## src/rtl/dev_bus_arbiter.sv

```systemverilog
// Two-master round-robin arbiter for the devctrl bus, holding each grant for one
// transaction and aborting transactions the device never finishes.
module dev_bus_arbiter #(
  parameter int unsigned TIMEOUT_CYCLES = 4096,
  parameter logic [31:0] TIMEOUT_DATA   = 32'hDEADBEEF,
  parameter int unsigned CNT_W          = 13
) (
  input  logic        clk,
  input  logic        rst,
  input  logic        m0Enable_i,
  input  logic        m0Write_i,
  input  logic [31:0] m0Addr_i,
  input  logic [31:0] m0DataSave_i,
  input  logic [3:0]  m0ByteSelect_i,
  output logic        m0Busy_o,
  output logic [31:0] m0DataLoad_o,
  input  logic        m1Enable_i,
  input  logic        m1Write_i,
  input  logic [31:0] m1Addr_i,
  input  logic [31:0] m1DataSave_i,
  input  logic [3:0]  m1ByteSelect_i,
  output logic        m1Busy_o,
  output logic [31:0] m1DataLoad_o,
  output logic        devEnable_o,
  output logic        devWrite_o,
  output logic [31:0] devPhysicalAddr_o,
  output logic [31:0] devDataSave_o,
  output logic [3:0]  devByteSelect_o,
  input  logic        devBusy_i,
  input  logic [31:0] devDataLoad_i,
  output logic [1:0]  grant_o,
  output logic        timeout_o
);

  localparam logic [1:0] IDLE = 2'd0;
  localparam logic [1:0] GNT0 = 2'd1;
  localparam logic [1:0] GNT1 = 2'd2;

  localparam logic             WD_ON   = (TIMEOUT_CYCLES != 0);
  localparam logic [CNT_W-1:0] WD_LAST = WD_ON ? CNT_W'(TIMEOUT_CYCLES - 1) : '0;

  logic [1:0]       state;
  logic [1:0]       state_next;
  logic             last_grant;
  logic [CNT_W-1:0] wd_count;

  logic        granted;
  logic        sel_m1;
  logic        sel_enable;
  logic        done;
  logic        abort;
  logic [31:0] load_value;

  assign granted = (state == GNT0) || (state == GNT1);
  assign sel_m1  = (state == GNT1);
  assign sel_enable = sel_m1 ? m1Enable_i : m0Enable_i;

  always_comb begin
    devEnable_o       = 1'b0;
    devWrite_o        = 1'b0;
    devPhysicalAddr_o = '0;
    devDataSave_o     = '0;
    devByteSelect_o   = '0;
    if (granted) begin
      devEnable_o       = sel_enable;
      devWrite_o        = sel_m1 ? m1Write_i      : m0Write_i;
      devPhysicalAddr_o = sel_m1 ? m1Addr_i       : m0Addr_i;
      devDataSave_o     = sel_m1 ? m1DataSave_i   : m0DataSave_i;
      devByteSelect_o   = sel_m1 ? m1ByteSelect_i : m0ByteSelect_i;
    end
  end

  // The watchdog only fires on a cycle that would otherwise be another stall.
  assign done       = devEnable_o && !devBusy_i;
  assign abort      = WD_ON && devEnable_o && devBusy_i && (wd_count == WD_LAST);
  assign timeout_o  = abort;
  assign load_value = abort ? TIMEOUT_DATA : devDataLoad_i;

  assign m0Busy_o     = m0Enable_i && !((state == GNT0) && (done || abort));
  assign m1Busy_o     = m1Enable_i && !((state == GNT1) && (done || abort));
  assign m0DataLoad_o = (state == GNT0) ? load_value : 32'h0;
  assign m1DataLoad_o = (state == GNT1) ? load_value : 32'h0;

  always_comb begin
    state_next = state;
    case (state)
      IDLE: begin
        if (m0Enable_i && m1Enable_i) state_next = last_grant ? GNT0 : GNT1;
        else if (m0Enable_i)          state_next = GNT0;
        else if (m1Enable_i)          state_next = GNT1;
        else                          state_next = IDLE;
      end
      GNT0, GNT1: begin
        if (!sel_enable || done || abort) state_next = IDLE;
      end
      default: state_next = IDLE;
    endcase
  end

  // lastGrant starts at 1 so master 0 wins the first tie after reset.
  always_ff @(posedge clk or posedge rst) begin
    if (rst) begin
      state      <= IDLE;
      last_grant <= 1'b1;
      wd_count   <= '0;
      grant_o    <= 2'b00;
    end else begin
      state   <= state_next;
      grant_o <= {state_next == GNT1, state_next == GNT0};
      if (done || abort) last_grant <= sel_m1;
      if (devEnable_o && devBusy_i && !abort) wd_count <= wd_count + 1'b1;
      else                                    wd_count <= '0;
    end
  end

endmodule

```

## config.mk

```make
export PLATFORM = ihp-sg13g2
export DESIGN_NAME = dev_bus_arbiter
export DESIGN_NICKNAME = d
export VERILOG_FILES = /design/src/rtl/dev_bus_arbiter.sv
export SDC_FILE = /design/constraint.sdc
export NUM_CORES = 1
export LEC_CHECK = 0
export ABC_AREA = 1
export BUFFER_PORTS_ARGS = -buffer_cell sg13g2_buf_2
export CAP_MARGIN = 15
export CORE_MARGIN = 24
export CORE_UTILIZATION = 33
export DETAILED_ROUTE_END_ITERATION = 8
export PLACE_DENSITY_LB_ADDON = 0.05
export SLEW_MARGIN = 20
export SYNTH_ARGS = -nofsm -noshare
export SYNTH_HDL_FRONTEND = slang
export SYNTH_SLANG_ARGS = --single-unit
```

## constraint.sdc

```tcl
create_clock -name clk -period 1.6 [get_ports clk]
set_input_delay 0.08 -clock clk [delete_from_list [all_inputs] [get_ports clk]]
set_output_delay 0.08 -clock clk [all_outputs]
set_load 0.005 [all_outputs]
```

**Word-level counts from Yosys, hierarchy flattened**

Cells that the tools add are included.

- Reductions and logical operators: 20
- $add $sub $neg: 1
- Muxes and demuxes: 20
- Eq/ne operators: 5

Operators by type and width:

| cell | count |
|---|---|
| $mux W32 | 7 |
| $add A13 B1 Y13 const B | 1 |
| $eq A13 B12 Y1 const B | 1 |
| $mux W13 | 1 |
| $mux W2 | 5 |
| $logic_and A1 B1 Y1 | 9 |
| $mux W4 | 2 |
| $logic_not A1 Y1 | 5 |
| $eq A2 B1 Y1 const B | 2 |
| $eq A2 B2 Y1 const B | 2 |
| $logic_or A1 B1 Y1 | 4 |
| $mux W1 | 4 |
| $pmux W2 S2 | 1 |
| $logic_not A2 Y1 | 1 |
| $reduce_or A2 Y1 | 1 |

- Register bits after elaboration: 18
- Output and inout bits: 139
- Word-level logic and storage cells: 50

**Depth between registers and ports, before layout**

- Word-level depth: 9
- Depth in mapped cells: 11

**Worst setup path after synthesis**

Ideal clock, no wire load.

- Path type: register to output
- Start: register wd_count[0]
- End: output m1DataLoad_o[10]
- Stages on the path, launching flop included: 11
- Arrival time: 1454 ps
- Required time: 1520 ps
- Buffers on the path: 2
- Path slack: 66 ps
- Path through: dfrbpq_1 > nand3_1 > nor3_2 > nand4_1 > nor3_2 > nand4_1 > nor2_2 > inv_2 > buf_4 > buf_8 > a21oi_2

- Cells in the longest elaborated chain, start to end: 4

Ends and longest elaborated chain:

| element | line | RTL |
|---|---|---|
| start: declaration | 45 | `logic [CNT_W-1:0] wd_count;` |
| start signal: assignment | 111 | `if (devEnable_o && devBusy_i && !abort) wd_count <= wd_count + 1'b1;` |
| $eq A13 B12 Y1 | 75 | `assign abort = WD_ON && devEnable_o && devBusy_i && (wd_count == WD_LAST);` |
| $logic_and A1 B1 Y1 | 75 |  |
| $mux W32 | 77 | `assign load_value = abort ? TIMEOUT_DATA : devDataLoad_i;` |
| $mux W32 | 82 | `assign m1DataLoad_o = (state == GNT1) ? load_value : 32'h0;` |
| end: declaration | 23 | `output logic [31:0] m1DataLoad_o,` |

No other way between the ends.

**Worst setup path in the final report**

- Start: register wd_count[0]
- End: output m1DataLoad_o[23]

Same word-level chain as after synthesis.

==> out/summary.txt <==
PLACEMENT
-------------------------------------------------------------------------------------
RD Place Congestion                                                             0.660
Placement-stage worst setup slack                                          -0.0431 ns
HPWL after detailed placement                                                 19.4 mm
Post-Place Cells                                                                  758
Port Buffers                                                                      313

CELLS AND AREA
-------------------------------------------------------------------------------------
Share of post-route cells with drive strength above 1                           0.499
Post-layout instance count excluding filler cells                                 773
Filler Cells Inserted                                                             687
Share of the core filled with cells in the final layout                         0.645
Net count of the finished layout                                                  950
Count of inserted antenna diode cells                                               0
Commonest cells after routing, fill and taps aside                       buf_2 (321), inv_1 (118), nand2_1 (81)
Most frequent standard cell in the layout excluding fill and tap cells          buf_2
Area grow syn2layout                                                            87.7%

STA
-------------------------------------------------------------------------------------
Slew of the pin with the lowest slew margin                                  0.257 ns
Final worst path period share                                                    1.03
Clock skew                                                                 0.00344 ns
Setup repair after global routing missed its margin                               yes
Number of max-fanout violations in the final report                                 0
Worst setup margin                                                         -0.0556 ns
Final setup vio count                                                              39
Final Max Tran Viols                                                                0
Worst slew margin relative to its limit                                         0.898
Max Fclk                                                                      604 MHz
Final critical delay including setup and external delays                      1.66 ns
Final hold violation count                                                          0

CLOCKING
-------------------------------------------------------------------------------------
CTS Sinks                                                                          16
Total number of H-tree levels                                                       2
Clock root buffer master                                                        buf_4
Clock buffers created by TritonCTS                                                  5
Insertion delay to the later sink of the worst-skew pair                      0.18 ns
TritonCTS clock tree                                                            built
Deepest clock path buffer count                                                     2
Clock transition at the registers of the reported paths                       0.04 ns

POWER
-------------------------------------------------------------------------------------
Cell-internal power                                                           1.57 mW
Power dissipated by switching net loads                                       1.19 mW
Combinational share of power                                                    0.709
Ratio of total power to cell area                                         367 nW/um^2
Leakage power                                                                  308 nW
Share of total power in the clock network                                       0.070
Sequential cell fraction of total power                                         0.221
Max VDD drop                                                                 0.0184 V
Switching part of the total power                                               0.431
Total power                                                                   2.76 mW

DIE
-------------------------------------------------------------------------------------
Number of placement rows                                                           28
Core outline area                                                         11,600 um^2
Initial standard-cell utilization of the core                                   0.344
Number of I/O pins                                                                314
Die outline area                                                          25,000 um^2
Tapcells                                                                            0
Die W                                                                          158 um
Die outline height                                                             158 um

DRT
-------------------------------------------------------------------------------------
Detailed-route wire length                                                    21.6 mm
Total via count after detailed routing                                          3,833
Average wire per standard cell                                                27.9 um
Remaining antenna violation count                                                   0
Vias per Instance                                                                4.96
Number of iterations in the first detailed-routing pass                             4
Violation count after the first detailed-routing iteration                        236
DR DRC count                                                                        0

SETUP PATH
-------------------------------------------------------------------------------------
Path type of the worst setup path                                        flop to output pin
Worst-path fanout max                                                               8
Worst EP required                                                             1.52 ns
Startpoint of the most critical register-to-register path                 wd_count[0]
Category of the worst setup path capture point                             output pin
Critical Path Start Type                                                         flop
Arrival time reported for the critical path endpoint                          1.58 ns
Beginning of the critical path                                            wd_count[0]

STATUS
-------------------------------------------------------------------------------------
Violations in the final reports                                          setup timing
Result of the run                                                        complete, but fails checks

JOB
-------------------------------------------------------------------------------------
Max Cap Violations                                                                  0

MIN PATH
-------------------------------------------------------------------------------------
Worst min-delay path category                                            input port to flop
Min-Delay Startpoint                                                       m0Enable_i

GLOBAL ROUTING
-------------------------------------------------------------------------------------
Number of global-route vias before repair                                       3,565
Overflow after GRT                                                                  0
GRT Util Overall                                                                0.107
Antenna violations before repair                                                    0
Wire length of the first global-routing pass                                  28.8 mm
Largest net degree at the start of global routing                                   9

SYNTHESIS
-------------------------------------------------------------------------------------
Syn Inst Count                                                                    423
Synth unique cells                                                                 21
Part of the Yosys area used for sequential elements                             0.196
Yosys warning count                                                                 1
Total of flip-flops plus latches after synthesis                                   16
Summed instance area of the synthesized netlist                             4000 um^2
Synthesized netlist net count                                                     598
Mean post-synth cell area                                                   9.45 um^2

[final cells by class]
type	instances	area, um^2	share of cell area
sequential	16	787	0.105
timing repair buffer	374	3530	0.470
inverter	119	653	0.0870
clock buffer	5	72.6	0.00967
multi-input combinational	259	2460	0.328
[stage by stage]
stage / setup TNS, ns / hold slack (ns) / cell area (um^2)
CTS: -6.69 / 0.0977 / 7400
global route: -7.63 / 0.0966 / 7500
finish: -0.732 / 0.103 / 7500
detailed placement: -0.168 / 0.271 / 6960
global placement: 0 / 0.271 / 6950
floorplan: 0 / 0.185 / 4000
[worst paths after layout]
path	endpoint	slack, ns	depth (start not counted)
max	m1DataLoad_o[23]	-0.06	11
min	grant_o[0]	0.10	3
max reg2reg	wd_count[1]	0.20	9
min reg2reg	wd_count[12]	0.28	2
max in group asynchronous	wd_count[10]	1.23	3
min in group asynchronous	wd_count[0]	0.34	3
[power by group through the flow]
stage / clock network (mW) / logic [mW] / registers [mW]
6_report: 0.192 / 1.96 / 0.609
5_1_grt: 0.216 / 2.14 / 0.611
4_1_cts: 0.199 / 1.93 / 0.608
3_5_place_dp: 0 / 1.89 / 0.613
3_3_place_gp: 0 / 1.88 / 0.612
2_1_floorplan: 0 / 0.754 / 0.610
[layer usage]
metal | track usage | routed length [um] | vias up
Metal3 | 0.172 | 9920 | 102
Metal2 | 0.268 | 11000 | 1723
Metal4 | 0 | 624 | 0
Metal1 | - | - | 2008
Metal5 | 0 | 0 | -
[repair_timing]
item / in CTS / in global routing
setup buffers: 8 / 3
pin swaps: 6 / 6
hold buffers: 0 / 0
setup endpoints to repair: 62 / 101
gates resized for setup: 45 / 15
[cells in the mapped netlist]
cell type | number | share of area
inv_1 | 118 | 0.16
nand2_1 | 82 | 0.15
o21ai_1 | 71 | 0.16
a21oi_1 | 31 | 0.070
nor3_1 | 27 | 0.061
buf_1 | 24 | 0.044
a21oi_2 | 20 | 0.073
dfrbpq_1 | 16 | 0.20
nor2_1 | 14 | 0.025
nand3_1 | 4 | 0.0091
and2_1 | 2 | 0.0045
buf_2 | 2 | 0.0045
buf_8 | 2 | 0.012
nand4_1 | 2 | 0.0054
nor3_2 | 2 | 0.0082
buf_4 | 1 | 0.0036
inv_2 | 1 | 0.0018
nand2b_1 | 1 | 0.0023
nor2_2 | 1 | 0.0027
nor4_1 | 1 | 0.0027
xnor2_1 | 1 | 0.0036
[logic make-up after synthesis]
| family | after synthesis | synth area share |
|---|---|---|
| AND/OR/NAND/NOR | 136 | 0.270 |
| buffers and inverters | 148 | 0.226 |
| AO/OA/AOI/OAI | 122 | 0.304 |
| flip-flops | 16 | 0.196 |
| XOR/XNOR | 1 | 0.00363 |
[sequential cells by signal, summed over array words and instances (netlist names)]
register and count:
grant_o 2, last_grant 1, wd_count 13
[worst max-delay path, cell delays in order, from the launching register on]
cell	delay, ns
dfrbpq_2	0.20
nand3_1	0.12
nor3_2	0.11
nand4_1	0.15
nor3_2	0.12
nand4_1	0.16
nor2_2	0.14
inv_4	0.08
buf_8	0.09
buf_16	0.08
a21oi_2	0.06
buf_2	0.09
(Power assumes the default switching activity.)
